File: config.mk
export PLATFORM = ihp-sg13g2
export DESIGN_NAME = seq_hit_monitor
export DESIGN_NICKNAME = d
export VERILOG_FILES = /design/src/rtl/seq_mon_pkg.sv /design/src/rtl/seq_mon_out_reg.sv /design/src/rtl/seq_hit_monitor.sv
export SDC_FILE = /design/constraint.sdc
export NUM_CORES = 1
export LEC_CHECK = 0
export BUFFER_PORTS_ARGS = -buffer_cell sg13g2_buf_1
export CORE_UTILIZATION = 50
export CTS_BUF_LIST = sg13g2_buf_4
export CTS_CLUSTER_DIAMETER = 30
export DETAILED_ROUTE_END_ITERATION = 6
export MAX_ROUTING_LAYER = Metal4
export PLACE_DENSITY = 0.72
export SLEW_MARGIN = 40
export SYNTH_ARGS = -nofsm -noshare
export SYNTH_HDL_FRONTEND = slang
export SYNTH_SLANG_ARGS = --single-unit
File: constraint.sdc
create_clock -name clk -period 1.2 [get_ports clk]
set_input_delay 0.36 -clock clk [delete_from_list [all_inputs] [get_ports clk]]
set_output_delay 0.36 -clock clk [all_outputs]
set_load 0.005 [all_outputs]
File: src/rtl/seq_mon_pkg.sv
// Shared definitions for seq_hit_monitor: FSM state encodings and the
// ceil-log2 helper used to size the in-window bit counter.
package seq_mon_pkg;

  typedef enum logic {
    IDLE  = 1'b0,
    COUNT = 1'b1
  } state_t;

  // Bits needed to index 0..value-1; a window of length 2 still needs one bit.
  function automatic int clog2(input int value);
    int result;
    int rem;
    result = 0;
    rem    = value - 1;
    while (rem > 0) begin
      result = result + 1;
      rem    = rem >> 1;
    end
    if (result == 0) result = 1;
    return result;
  endfunction

endpackage

File: src/rtl/seq_mon_out_reg.sv
// Valid/ready holding register for completed window results. A result that
// arrives while the register is full and not draining is dropped and sets the
// sticky overrun flag. The alarm bit exists only when SEQ_MON_ALARM_EN is defined.
module seq_mon_out_reg #(
  parameter int CNT_W = 9
) (
  input  logic             clk,
  input  logic             rst,
  input  logic             load,
  input  logic [CNT_W-1:0] load_cnt,
  input  logic             load_sat,
`ifdef SEQ_MON_ALARM_EN
  input  logic             load_alarm,
`endif
  input  logic             out_ready,
  output logic [CNT_W-1:0] out_cnt,
  output logic             out_sat,
  output logic             out_valid,
  output logic             overrun
`ifdef SEQ_MON_ALARM_EN
  ,
  output logic             alarm
`endif
);

  logic take;
  logic accept;

  assign take   = out_valid && out_ready;
  // A draining slot may be refilled on the same edge; the reload wins.
  assign accept = !out_valid || take;

  // NOTE: sequential state uses non-blocking assignments so every register
  // samples pre-edge values, regardless of statement order.
  always_ff @(posedge clk) begin
    if (rst) begin
      out_cnt   <= '0;
      out_sat   <= 1'b0;
      out_valid <= 1'b0;
      overrun   <= 1'b0;
`ifdef SEQ_MON_ALARM_EN
      alarm     <= 1'b0;
`endif
    end else begin
      if (load && accept) begin
        out_cnt   <= load_cnt;
        out_sat   <= load_sat;
        out_valid <= 1'b1;
`ifdef SEQ_MON_ALARM_EN
        alarm     <= load_alarm;
`endif
      end else if (take) begin
        out_valid <= 1'b0;
`ifdef SEQ_MON_ALARM_EN
        alarm     <= 1'b0;
`endif
      end

      if (load && !accept) begin
        overrun <= 1'b1;
      end
    end
  end

endmodule

File: src/rtl/seq_hit_monitor.sv
// Windowed hit counter downstream of the Mealy sequence detector: counts k over
// WIN_LEN-bit windows and hands each count to seq_mon_out_reg. Optional alarm: SEQ_MON_ALARM_EN.
module seq_hit_monitor
  import seq_mon_pkg::*;
#(
  parameter int WIN_LEN = 256,
  parameter int CNT_W   = 9,
  parameter int THRESH  = 8
) (
  input  logic             clk,
  input  logic             rst,
  input  logic             en,
  input  logic             A,
  input  logic             k,
  output logic [CNT_W-1:0] out_cnt,
  output logic             out_sat,
  output logic             out_valid,
  input  logic             out_ready,
  output logic             overrun
`ifdef SEQ_MON_ALARM_EN
  ,
  output logic             alarm
`endif
);

  localparam int               BIT_W    = clog2(WIN_LEN);
  localparam logic [BIT_W-1:0] LAST_BIT = BIT_W'(WIN_LEN - 1);
  localparam logic [CNT_W-1:0] CNT_MAX  = '1;

  state_t           state;
  logic [BIT_W-1:0] bit_cnt;
  logic [CNT_W-1:0] hit_cnt;
  logic             sat;

  logic [CNT_W-1:0] hit_next;
  logic             sat_next;
  logic             win_end;

  // A only marks the bit slot; its value carries no information here.
  logic unused_a;
  assign unused_a = A;

  // NOTE: every always_comb output gets a default first, so no path leaves it
  // unassigned and no latch is inferred.
  always_comb begin
    hit_next = hit_cnt;
    sat_next = sat;
    if (k) begin
      if (hit_cnt == CNT_MAX) sat_next = 1'b1;
      else                    hit_next = hit_cnt + CNT_W'(1);
    end
  end

  // Dropping en on the last bit aborts the window rather than completing it.
  assign win_end = (state == COUNT) && en && (bit_cnt == LAST_BIT);

  always_ff @(posedge clk) begin
    if (rst) begin
      state   <= IDLE;
      bit_cnt <= '0;
      hit_cnt <= '0;
      sat     <= 1'b0;
    end else begin
      case (state)
        IDLE: begin
          bit_cnt <= '0;
          hit_cnt <= '0;
          sat     <= 1'b0;
          if (en) state <= COUNT;
        end
        COUNT: begin
          if (!en || win_end) begin
            bit_cnt <= '0;
            hit_cnt <= '0;
            sat     <= 1'b0;
            if (!en) state <= IDLE;
          end else begin
            bit_cnt <= bit_cnt + BIT_W'(1);
            hit_cnt <= hit_next;
            sat     <= sat_next;
          end
        end
        default: state <= IDLE;
      endcase
    end
  end

`ifdef SEQ_MON_ALARM_EN
  logic load_alarm;
  assign load_alarm = (int'(hit_next) >= THRESH);
`endif

  seq_mon_out_reg #(
    .CNT_W (CNT_W)
  ) u_out_reg (
    .clk        (clk),
    .rst        (rst),
    .load       (win_end),
    .load_cnt   (hit_next),
    .load_sat   (sat_next),
`ifdef SEQ_MON_ALARM_EN
    .load_alarm (load_alarm),
`endif
    .out_ready  (out_ready),
    .out_cnt    (out_cnt),
    .out_sat    (out_sat),
    .out_valid  (out_valid),
    .overrun    (overrun)
`ifdef SEQ_MON_ALARM_EN
    ,
    .alarm      (alarm)
`endif
  );

endmodule
Word-level counts from Yosys, hierarchy flattened
Index checks and enable logic that the tools add are counted.
{"block": "word_totals", "reg_bits": 31, "inputBits": 6, "out_inout_bits": 12, "elab_cells": 39}
{"block": "classes", "addsub": 2, "eq_ne": 2, "mux": 15, "bitwise_logic": 1, "reduce_logical": 11}
{"operator": "two-way mux 9 bit", "count": 3}
{"operator": "case mux 9 bit (2 select lines)", "count": 1}
{"operator": "case mux 8 bit (2 select lines)", "count": 1}
{"operator": "adder 9 x 1 -> 9 bit, second input constant", "count": 1}
{"operator": "== test 9 bit, second input constant", "count": 1}
{"operator": "adder 8 x 1 -> 8 bit, second input constant", "count": 1}
{"operator": "== test 8 bit, second input constant", "count": 1}
{"operator": "two-way mux 8 bit", "count": 1}
{"operator": "two-way mux 1 bit", "count": 7}
{"operator": "logical AND 1 bit", "count": 5}
{"operator": "case mux 1 bit (2 select lines)", "count": 2}
{"operator": "logical NOT 1 bit", "count": 3}
{"operator": "logical OR 1 bit", "count": 2}
{"operator": "nonzero test 2 bit", "count": 1}
{"operator": "NOT 1 bit", "count": 1}

Depth between registers and ports, before layout
Gate-level depths: netlist (run 1).
{"block": "logic_depth", "depth_word": 5, "depth_mapped": 6, "ltp_nobuf": 4}

By module
Synthesis (run 1) repeated with hierarchy kept, for this count alone.
{"block": "unflattened", "hier_cells": 145, "hier_area_um2": 2716.2}
{"module": "seq_hit_monitor", "instances": 1, "cells_each": 91, "area_each_um2": 1709.2}
{"module": "seq_mon_out_reg", "instances": 1, "cells_each": 54, "area_each_um2": 1007.0}

Worst setup path after synthesis (run 1)
OpenSTA, ideal clock, no wires.
{"block": "synth_path", "kind": "input to register", "from": "in k", "to": "reg u_out_reg.out_cnt[7]", "setup_time_ns": 0.131, "arrival_time_ns": 0.959, "required_ns": 1.069, "path_slack_ns": 0.110, "cell_stages": 4, "cell_sequence": "nand4_1 > nor2_1 > mux2_1 > o21ai_1"}
{"block": "synth_between", "elab_chain_cells": 1}
{"element": "from (decl)", "line": "seq_hit_monitor.sv:14", "source": "input logic k,"}
{"element": "two-way mux 9 bit", "line": "seq_hit_monitor.sv:48", "source": "if (k) begin"}
{"element": "to (signal assigned)", "line": "seq_mon_out_reg.sv:46", "source": "out_cnt <= load_cnt;"}
{"element": "to (decl)", "line": "seq_mon_out_reg.sv:16", "source": "output logic [CNT_W-1:0] out_cnt,"}
No other way between the ends.
A chain may end at the register's enable or synchronous reset.

Final worst setup path (run 1)
{"block": "layout_path", "from": "reg bit_cnt[2]", "to": "reg bit_cnt[1]"}
{"block": "layout_between", "elab_chain_cells": 5}
{"element": "from (decl)", "line": "seq_hit_monitor.sv:31", "source": "logic [BIT_W-1:0] bit_cnt;"}
{"element": "from (signal assigned)", "line": "seq_hit_monitor.sv:78", "source": "bit_cnt <= bit_cnt + BIT_W'(1);"}
{"element": "== test 8 bit", "line": "seq_hit_monitor.sv:55", "source": "assign win_end = (state == COUNT) && en && (bit_cnt == LAST_BIT);"}
{"element": "logical AND 1 bit", "line": "seq_hit_monitor.sv:55"}
{"element": "logical OR 1 bit", "line": "seq_hit_monitor.sv:72", "source": "if (!en || win_end) begin"}
{"element": "two-way mux 8 bit", "line": "seq_hit_monitor.sv:72"}
{"element": "case mux 8 bit (2 select lines)", "line": "seq_hit_monitor.sv:64", "source": "case (state)"}
No other way between the ends.

==> results of run 1 <==
## cells in the final DEF (no fill, tap or decap), drive strengths merged
| master | n |
|---|---|
| a21o | 4 |
| a21oi | 10 |
| a221oi | 2 |
| and2 | 1 |
| and3 | 2 |
| and4 | 2 |
| buf | 47 |
| dfrbpq | 31 |
| inv | 7 |
| mux2 | 1 |
| nand2 | 5 |
| nand2b | 1 |
| nand3 | 3 |
| nand3b | 1 |
| nand4 | 5 |
| nor2 | 24 |
| nor2b | 7 |
| nor3 | 7 |
| nor4 | 4 |
| o21ai | 12 |
| or2 | 3 |
| or4 | 1 |
| tiehi | 31 |
| xnor2 | 5 |
| xor2 | 5 |
## sequential cells by signal, summed over array words and instances (netlist names)
name                 flops
sat                      1
hit_cnt                  9
u_out_reg.out_sat        1
u_out_reg.overrun        1
state                    1
u_out_reg.out_valid      1
bit_cnt                  8
u_out_reg.out_cnt        9
## cell families after synthesis
kind of cell	Yosys count
XOR/XNOR	10
flip-flops	31
AND/OR/NAND/NOR	66
AO/OA/AOI/OAI	28
other	1
multiplexers	1
buffers and inverters	11
## cell type report
class	instances	area [µm²]
Multi-Input combinational cell	105	1045
Clock inverter	1	5.443
Sequential cell	31	1519
Tie cell	31	225.0
Timing Repair Buffer	38	293.9
Inverter	6	32.66
Fill cell	257	1680
Clock buffer	9	130.6
## worst paths after layout
| check | start | end | slack, ns |
|---|---|---|---|
| min | u_out_reg.out_cnt[1] | u_out_reg.out_cnt[1] | 0.30 |
| min reg2reg | u_out_reg.out_cnt[1] | u_out_reg.out_cnt[1] | 0.30 |
| max | bit_cnt[2] | bit_cnt[1] | 0.12 |
| max reg2reg | bit_cnt[2] | bit_cnt[1] | 0.12 |
## repair_timing
item,4_1_cts,5_1_grt
hold endpoints to repair,0,0
setup buffers,0,1
endpoints found under the setup margin,0,3
gates resized for setup,0,0
## power by group
| part | switching (mW) | internal (mW) | total [mW] |
|---|---|---|---|
| registers | 0.00120 | 1.40 | 1.40 |
| clock network | 0.239 | 0.276 | 0.515 |
| logic | 0.0242 | 0.00889 | 0.0331 |
## metal layers
metal | track usage (%) | vias up | wire length, µm
Metal5 | - | - | 0
Metal4 | 0 | 0 | 97
Metal3 | 9.012 | 20 | 1895
Metal2 | 13.89 | 519 | 2263
Metal1 | - | 652 | -
## critical path, stage by stage (launching register included)
cell and delay (ns):
dfrbpq_1 0.22, nand4_1 0.10, buf_1 0.13, nor2_2 0.12, a21o_1 0.19, buf_1 0.15
nor2_1 0.06
==> qor.txt, run 1 <==
Status: finished, final reports clean
Worst reg-to-reg path cell count: 6
Hold WS: 0.2960 ns
Worst clock skew: 0.004397 ns
Hold path cells: 2
Finished Cell Area: 3251 µm²
Crit-path max FO: 5
GRT Residual Overflow: 0
Core area: 4932 µm²
Max clock buf depth: 2
Setup TNS: 0 ns
Hold Vio Cnt, Final: 0
Place WS: -0.006830 ns
Max Slew Vio Count: 0
Pwr dens: 599.3 nW/µm²
Fin nets: 228
Vias in the first global route: 1248
Placed inst area: 3101 µm²
CTS Buf Count: 9
Crit end category: register
Dominant cell type by area after synthesis: dfrbpq_1
Drc violations: 0
Area grow syn2layout: 21.74%
Drt initial violations: 67
Fin crit share: 89.96%
Top cells by area, synth: dfrbpq_1, nor2_1, o21ai_1
Clk Latency, worst-skew pair: 0.22 ns
Post-route minimum period: 1.079 ns
Post-layout worst setup margin: 0.1205 ns
Peak VDD IR: 12.05 mV
Initial core utilization: 54.16%
Worst slew pin tran: 0.1746 ns
Syn avg cell area: 18.05 µm²
Slew headroom: 93.04%
XOR/XNOR share of the synthesized area: 5.435%
CTS tree: built
Worst Path Arrival: 1.18 ns
Synth top area share: 56.86%
Row Count: 18
Number of synthesized register bits: 31
Num tapcells: 0
RSZ-0062 raised after global routing: no
CTS Sinks: 31
CP Data Required Time: 1.31 ns
First-pass GRT wire length: 7185 µm
Via density: 5.389
Post-synthesis cell area: 2671 µm²
Final Util: 65.93%
Netlist cell types: 30
Routed Wire Length: 4256 µm
Seq/Total Area, Yosys: 56.86%
Design Power: 1.949 mW
GRT Total Usage: 7.778%
Endpoints failing setup: 0
Post-DP HPWL: 3341 µm
LEAKAGE: 116.2 nW
Min-delay worst type: reg -> reg
Die Wd: 108.1 µm
Vias post-DR: 1191
CTS root buf: buf_4
# port buffers: 16
Largest family of logic cells by synthesized area: simple AND/OR/NAND/NOR gates
Avg WL per Cell: 19.26 µm
Initial antenna violation count: 0
Layout cell share with drive strength beyond 1: 7.240%
Synth warn: 1
Antenna-violating nets left: 0
Top FF cell, synth: dfrbpq_1
Largest net degree at the start of global routing: 9
Max-fanout violation count: 0
First-pass iteration count of the detailed router: 4
Gpl congestion: 0.6042
Mux cell area share after synthesis: 0.6793%
H-Tree Depth: 3
Die area: 11680 µm²
Setup crit start kind: register
Diode count: 0
Compound-Gate Fraction of Synth Area: 10.46%
Synth top cells by count: dfrbpq_1, nor2_1, o21ai_1, a21oi_1, nor2b_1
DIE HEIGHT: 108.1 µm
Fmax: 926.4 MHz
Hold_buf cts: 0
Clk slew on worst S/H paths: 0.04 ns
Post-Synthesis Cells: 148
Number of max-cap violations: 0
Ports: 18
Placed cell count: 210
Post-synthesis simple-gate area fraction: 22.55%
Critical path class: reg -> reg
Non-Filler Instances: 221
Most frequent cell after synthesis: dfrbpq_1
No activity file was read; power rests on OpenSTA's default activity.
==> run 2: changes to the inputs <==
Settings changed: ABC_CLOCK_PERIOD_IN_PS from default to 1200, BUFFER_PORTS_ARGS -buffer_cell sg13g2_buf_1 to default, DONT_BUFFER_PORTS from default to 1, PLACE_DENSITY 0.72 to 0.68.
==> qor.txt, run 2 (synthesized netlist as in run 1, its figures left out) <==
Slew headroom: 91.05% (-2.0 points)
Post-route minimum period: 1.089 ns (+0.009575 ns)
Clk Latency, worst-skew pair: 0.22 ns (about the same)
LEAKAGE: 127.1 nW (+9.4%)
Finished Cell Area: 3108 µm² (-4.4%)
Worst slew pin tran: 0.2243 ns (+0.04967 ns)
Row Count: 18 (unchanged)
Post-DP HPWL: 3432 µm (+2.7%)
Hold Vio Cnt, Final: 0 (unchanged)
CP Data Required Time: 1.29 ns (-0.02 ns)
Die area: 11680 µm² (unchanged)
Num tapcells: 0 (unchanged)
Status: finished, final reports clean
Worst reg-to-reg path cell count: 5 (-1)
Critical path class: reg -> reg
H-Tree Depth: 3 (unchanged)
Avg WL per Cell: 21.52 µm (+12%)
Die Wd: 108.1 µm (unchanged)
# port buffers: 0 (-16)
Crit end category: register
Setup crit start kind: register
Min-Delay Startpoint: rst
Clk slew on worst S/H paths: 0.04 ns (about the same)
Grt peak-use layer: Metal2
Reg2Reg Setup Slack: 0.11 ns (about the same)
Metal2 usage: 14.57% (+0.69 points)
Routed Wire Length: 4326 µm (+1.6%)
Reg2reg end: u_out_reg.out_cnt[0]
Setup TNS: 0 ns (unchanged)
CTS Buf Count: 9 (unchanged)
Most frequent cells in the layout: dfrbpq_1, tiehi, nor2_1
Vias post-DR: 1149 (-3.5%)
Fin crit share: 90.76% (+0.80 points)
Metal4 Track Usage GR: 0% (unchanged)
Fin nets: 208 (-8.8%)
WP buf/inv: 1 (-1)
Largest net degree at the start of global routing: 16 (+7)
Max Slew Vio Count: 0 (unchanged)
Crit-path slowest cell: nand4_1
Number of max-cap violations: 0 (unchanged)
CP most frequent cell: o21ai_1
Endpoints failing setup: 0 (unchanged)
CP delay by family, top: compound AO/OA/AOI/OAI gates
Metal3 WL: 1822 µm (-3.9%)
Worst path max stage delay: 0.24 ns (+0.02 ns)
Min-delay worst type: in -> reg
GRT Residual Overflow: 0 (unchanged)
CTS tree: built
CTS root buf: buf_4
Max-fanout violation count: 0 (unchanged)
Antenna-violating nets left: 0 (unchanged)
Core area: 4932 µm² (unchanged)
Area grow syn2layout: 16.37%
Worst Path Arrival: 1.18 ns (about the same)
Vias in the first global route: 1150 (-7.9%)
Crit-path max FO: 5 (unchanged)
DIE HEIGHT: 108.1 µm (unchanged)
Pwr dens: 621.9 nW/µm² (+3.8%)
Layout cell share with drive strength beyond 1: 7.463% (+0.22 points)
Gpl congestion: 0.6084 (+0.70%)
Peak VDD IR: 4.550 mV (-62%)
Largest regs: hit_cnt: 9 flops, u_out_reg.out_cnt: 9 flops, bit_cnt: 8 flops
CTS Sinks: 31 (unchanged)
Via density: 5.716 (+6.1%)
Initial antenna violation count: 0 (unchanged)
Reg-to-reg critical path startpoint: hit_cnt[3]
Hold path cells: 1 (-1)
WL Metal2: 2425 µm (+7.2%)
Max clock buf depth: 2 (unchanged)
RSZ-0062 raised after global routing: no
First-pass iteration count of the detailed router: 4 (unchanged)
WL Metal4: 78 µm (-20%)
Initial core utilization: 54.16% (unchanged)
Drt initial violations: 87 (+30%)
Placed inst area: 2961 µm² (-4.5%)
Worst hold endpoint: u_out_reg.out_valid
Worst clock skew: 0.004807 ns (+0.0004101 ns)
Drc violations: 0 (unchanged)
GRT Metal3 Usage: 8.323% (-0.69 points)
Fmax: 918.2 MHz (-0.88%)
Ports: 18 (unchanged)
Filler cells: 247 (-3.9%)
Diode count: 0 (unchanged)
GRT Total Usage: 7.705% (-0.072 points)
Worst path cell trace: nand4_1 -> buf_1 -> o21ai_1 -> o21ai_1 -> o21ai_1
First-pass GRT wire length: 7070 µm (-1.6%)
Hold_buf cts: 0 (unchanged)
-- run 2: cell types whose count changed in the layout (fill, tap and decap cells not counted), sizes merged --
cell | previous run | this run
buf | 47 | 27
-- run 2: worst reg2reg max path, stage delays in order, from the launching register on --
cell and delay, ns:
dfrbpq_1 0.23, nand4_1 0.24, buf_1 0.14, o21ai_1 0.12, o21ai_1 0.12, o21ai_1 0.11
-- run 2: routing by layer --
metal	up-vias	share of wire (%)
Metal4	0	1.8
Metal2	516	56
Metal5	-	0
Metal3	21	42
Metal1	612	-
-- run 2: area by class of cell --
type / count / area [µm²] / share of cell area [%]
clock buffer: 9 / 130.6 / 4.203
multi-input combinational: 105 / 1045 / 33.63
clock inverter: 1 / 5.443 / 0.1751
tie: 31 / 225.0 / 7.239
inverter: 6 / 32.66 / 1.051
sequential: 31 / 1519 / 48.86
timing repair buffer: 18 / 150.6 / 4.845
-- run 2: where the power goes --
part           internal (mW)  switching [mW]
clock network          0.276           0.232
registers               1.40         0.00120
logic                0.00614          0.0181
total                   1.68           0.251
-- run 2: how the worst max path moves through the flow --
| stage | start | end | cells after the start |
|---|---|---|---|
| after CTS | bit_cnt[3] | u_out_reg.out_sat | 6 |
| after floorplan | k | u_out_reg.out_cnt[7] | 4 |
| after global routing | hit_cnt[3] | u_out_reg.out_cnt[7] | 4 |
| final | hit_cnt[3] | u_out_reg.out_cnt[0] | 5 |
| after global placement | k | u_out_reg.out_sat | 4 |
| after detailed placement | k | u_out_reg.out_cnt[7] | 4 |
-- run 2: what timing repair did --
item,in CTS,in global routing
endpoints found under the hold margin,0,0
setup buffers,0,1
setup endpoints to repair,0,3
gates resized for setup,0,1
-- run 2: per-stage QoR --
step | instances | hold slack, ns | total power, mW | setup WS (ns) | util, %
2_1_floorplan | 178 | 0.2693 | 1.437 | 0.1101 | -
3_3_place_gp | 190 | 0.2855 | 1.438 | 0.05516 | 60.04
3_5_place_dp | 190 | 0.2877 | 1.438 | 0.03251 | 60.04
4_1_cts | 200 | 0.1891 | 1.942 | 0.1135 | 62.80
5_1_grt | 201 | 0.1716 | 1.991 | 0.004575 | 63.02
6_report | 201 | 0.1905 | 1.933 | 0.1109 | 63.02
==> run 3: changes to the inputs <==
Settings changed: ABC_CLOCK_PERIOD_IN_PS 1200 to 1100, CTS_CLUSTER_SIZE from default to 6.
Clock period 1.2 ns to 1.1 ns, I/O delays scaled along.
==> qor.txt, run 3 (synthesized netlist as in run 1, its figures left out) <==
Status: finished, final reports clean
Critical path class: reg -> reg
Most frequent cells in the layout: tiehi, dfrbpq_1, nor2_1
# port buffers: 0 (unchanged)
Fin nets: 212 (+1.9%)
Post-DP HPWL: 3414 µm (-0.52%)
H-Tree Depth: 3 (unchanged)
Worst Path Arrival: 1.12 ns (-0.06 ns)
GRT Total Usage: 7.488% (-0.22 points)
Max Slew Vio Count: 0 (unchanged)
Via density: 5.415 (-5.3%)
Largest regs: hit_cnt: 9 flops, u_out_reg.out_cnt: 9 flops, bit_cnt: 8 flops
Max-fanout violation count: 0 (unchanged)
Num tapcells: 0 (unchanged)
Layout cell share with drive strength beyond 1: 12.20% (+4.7 points)
Hold path cells: 1 (unchanged)
Max clock buf depth: 2 (unchanged)
Worst slew pin tran: 0.1894 ns (-0.03495 ns)
Crit-path slowest cell: or4_1
Vias post-DR: 1110 (-3.4%)
Post-route minimum period: 1.029 ns (-0.06041 ns)
First-pass GRT wire length: 6775 µm (-4.2%)
DIE HEIGHT: 108.1 µm (unchanged)
CTS root buf: buf_4
Initial core utilization: 54.16% (unchanged)
CP Data Required Time: 1.19 ns (-0.10 ns)
Avg WL per Cell: 21.16 µm (-1.7%)
Worst path max stage delay: 0.23 ns (about the same)
Slew headroom: 92.45% (+1.4 points)
Worst reg-to-reg path cell count: 5 (unchanged)
Initial antenna violation count: 0 (unchanged)
Row Count: 18 (unchanged)
Peak VDD IR: 3.324 mV (-27%)
CTS Sinks: 31 (unchanged)
CP delay by family, top: simple AND/OR/NAND/NOR gates
Antenna-violating nets left: 0 (unchanged)
Drt initial violations: 75 (-14%)
Core area: 4932 µm² (unchanged)
Min-delay worst type: in -> reg
WP buf/inv: 1 (unchanged)
Routed Wire Length: 4337 µm (+0.25%)
Die Wd: 108.1 µm (unchanged)
Hold_buf cts: 0 (unchanged)
Worst path cell trace: nand4_1 -> buf_2 -> or4_1 -> nor4_1 -> nor3_1
LEAKAGE: 124.3 nW (-2.2%)
Fmax: 972.1 MHz (+5.9%)
Endpoints failing setup: 0 (unchanged)
Pwr dens: 665.0 nW/µm² (+6.9%)
Number of max-cap violations: 0 (unchanged)
Clk slew on worst S/H paths: 0.04 ns (about the same)
Worst path depth: 5 (unchanged)
Setup crit start kind: register
Vias in the first global route: 1143 (-0.61%)
Final Util: 64.20% (+1.2 points)
Diode count: 0 (unchanged)
First-pass iteration count of the detailed router: 4 (unchanged)
Setup TNS: 0 ns (unchanged)
Filler cells: 240 (-2.8%)
Clk Latency, worst-skew pair: 0.21 ns (about the same)
CTS Buf Count: 9 (unchanged)
Gpl congestion: 0.6083 (about the same)
Crit-path max FO: 4 (-1)
Worst clock skew: 0.005347 ns (+0.0005399 ns)
Die area: 11680 µm² (unchanged)
Fin crit share: 93.51% (+2.8 points)
Largest net degree at the start of global routing: 16 (unchanged)
Hold Vio Cnt, Final: 0 (unchanged)
Crit end category: register
Most common cell after layout, fill and taps aside: tiehi
Drc violations: 0 (unchanged)
Design Power: 2.106 mW (+8.9%)
Area grow syn2layout: 18.55%
GRT Residual Overflow: 0 (unchanged)
CTS tree: built
Ports: 18 (unchanged)
[run 3: worst paths after layout]
kind / slack [ns] / end / from
worst max-delay path: 0.07 / u_out_reg.out_cnt[1] / bit_cnt[2]
worst max register to register: 0.07 / u_out_reg.out_cnt[1] / bit_cnt[2]
worst min-delay path: 0.16 / state / rst
worst min register to register: 0.31 / sat / sat
[run 3: area by class of cell]
cell class	instances	area [µm²]	share of cell area (%)
sequential	31	1522	48.08
multi-input combinational	105	1058	33.41
inverter	6	32.66	1.032
timing repair buffer	22	192.3	6.074
clock buffer	9	130.6	4.126
tie	31	225.0	7.106
clock inverter	1	5.443	0.1719
[run 3: where the power goes]
part	switching (mW)	internal, mW
combinational	0.0193	0.00600
sequential	0.00126	1.53
clock	0.251	0.301
total	0.271	1.83
[run 3: metal layers]
layer / vias to the layer above / wire [µm] / global-route usage, %
Metal4: 0 / 86 / 0
Metal2: 472 / 2383 / 13.64
Metal1: 620 / - / -
Metal3: 18 / 1867 / 8.473
Metal5: - / 0 / -
[run 3: what timing repair did]
| action | CTS | global route |
|---|---|---|
| resized for setup | 0 | 9 |
| setup buffers | 0 | 2 |
| endpoints found under the hold margin | 0 | 0 |
| endpoints found under the setup margin | 0 | 23 |
[run 3: metrics by stage]
step	cell area, µm²	setup WS, ns	std cells	hold slack (ns)
4_1_cts	3112	0.02071	203	0.1561
2_1_floorplan	2889	0.04007	178	0.2693
3_3_place_gp	2976	0.02859	193	0.2840
5_1_grt	3166	-0.009333	205	0.1404
6_report	3166	0.07134	205	0.1638
3_5_place_dp	2976	-0.03597	193	0.3079
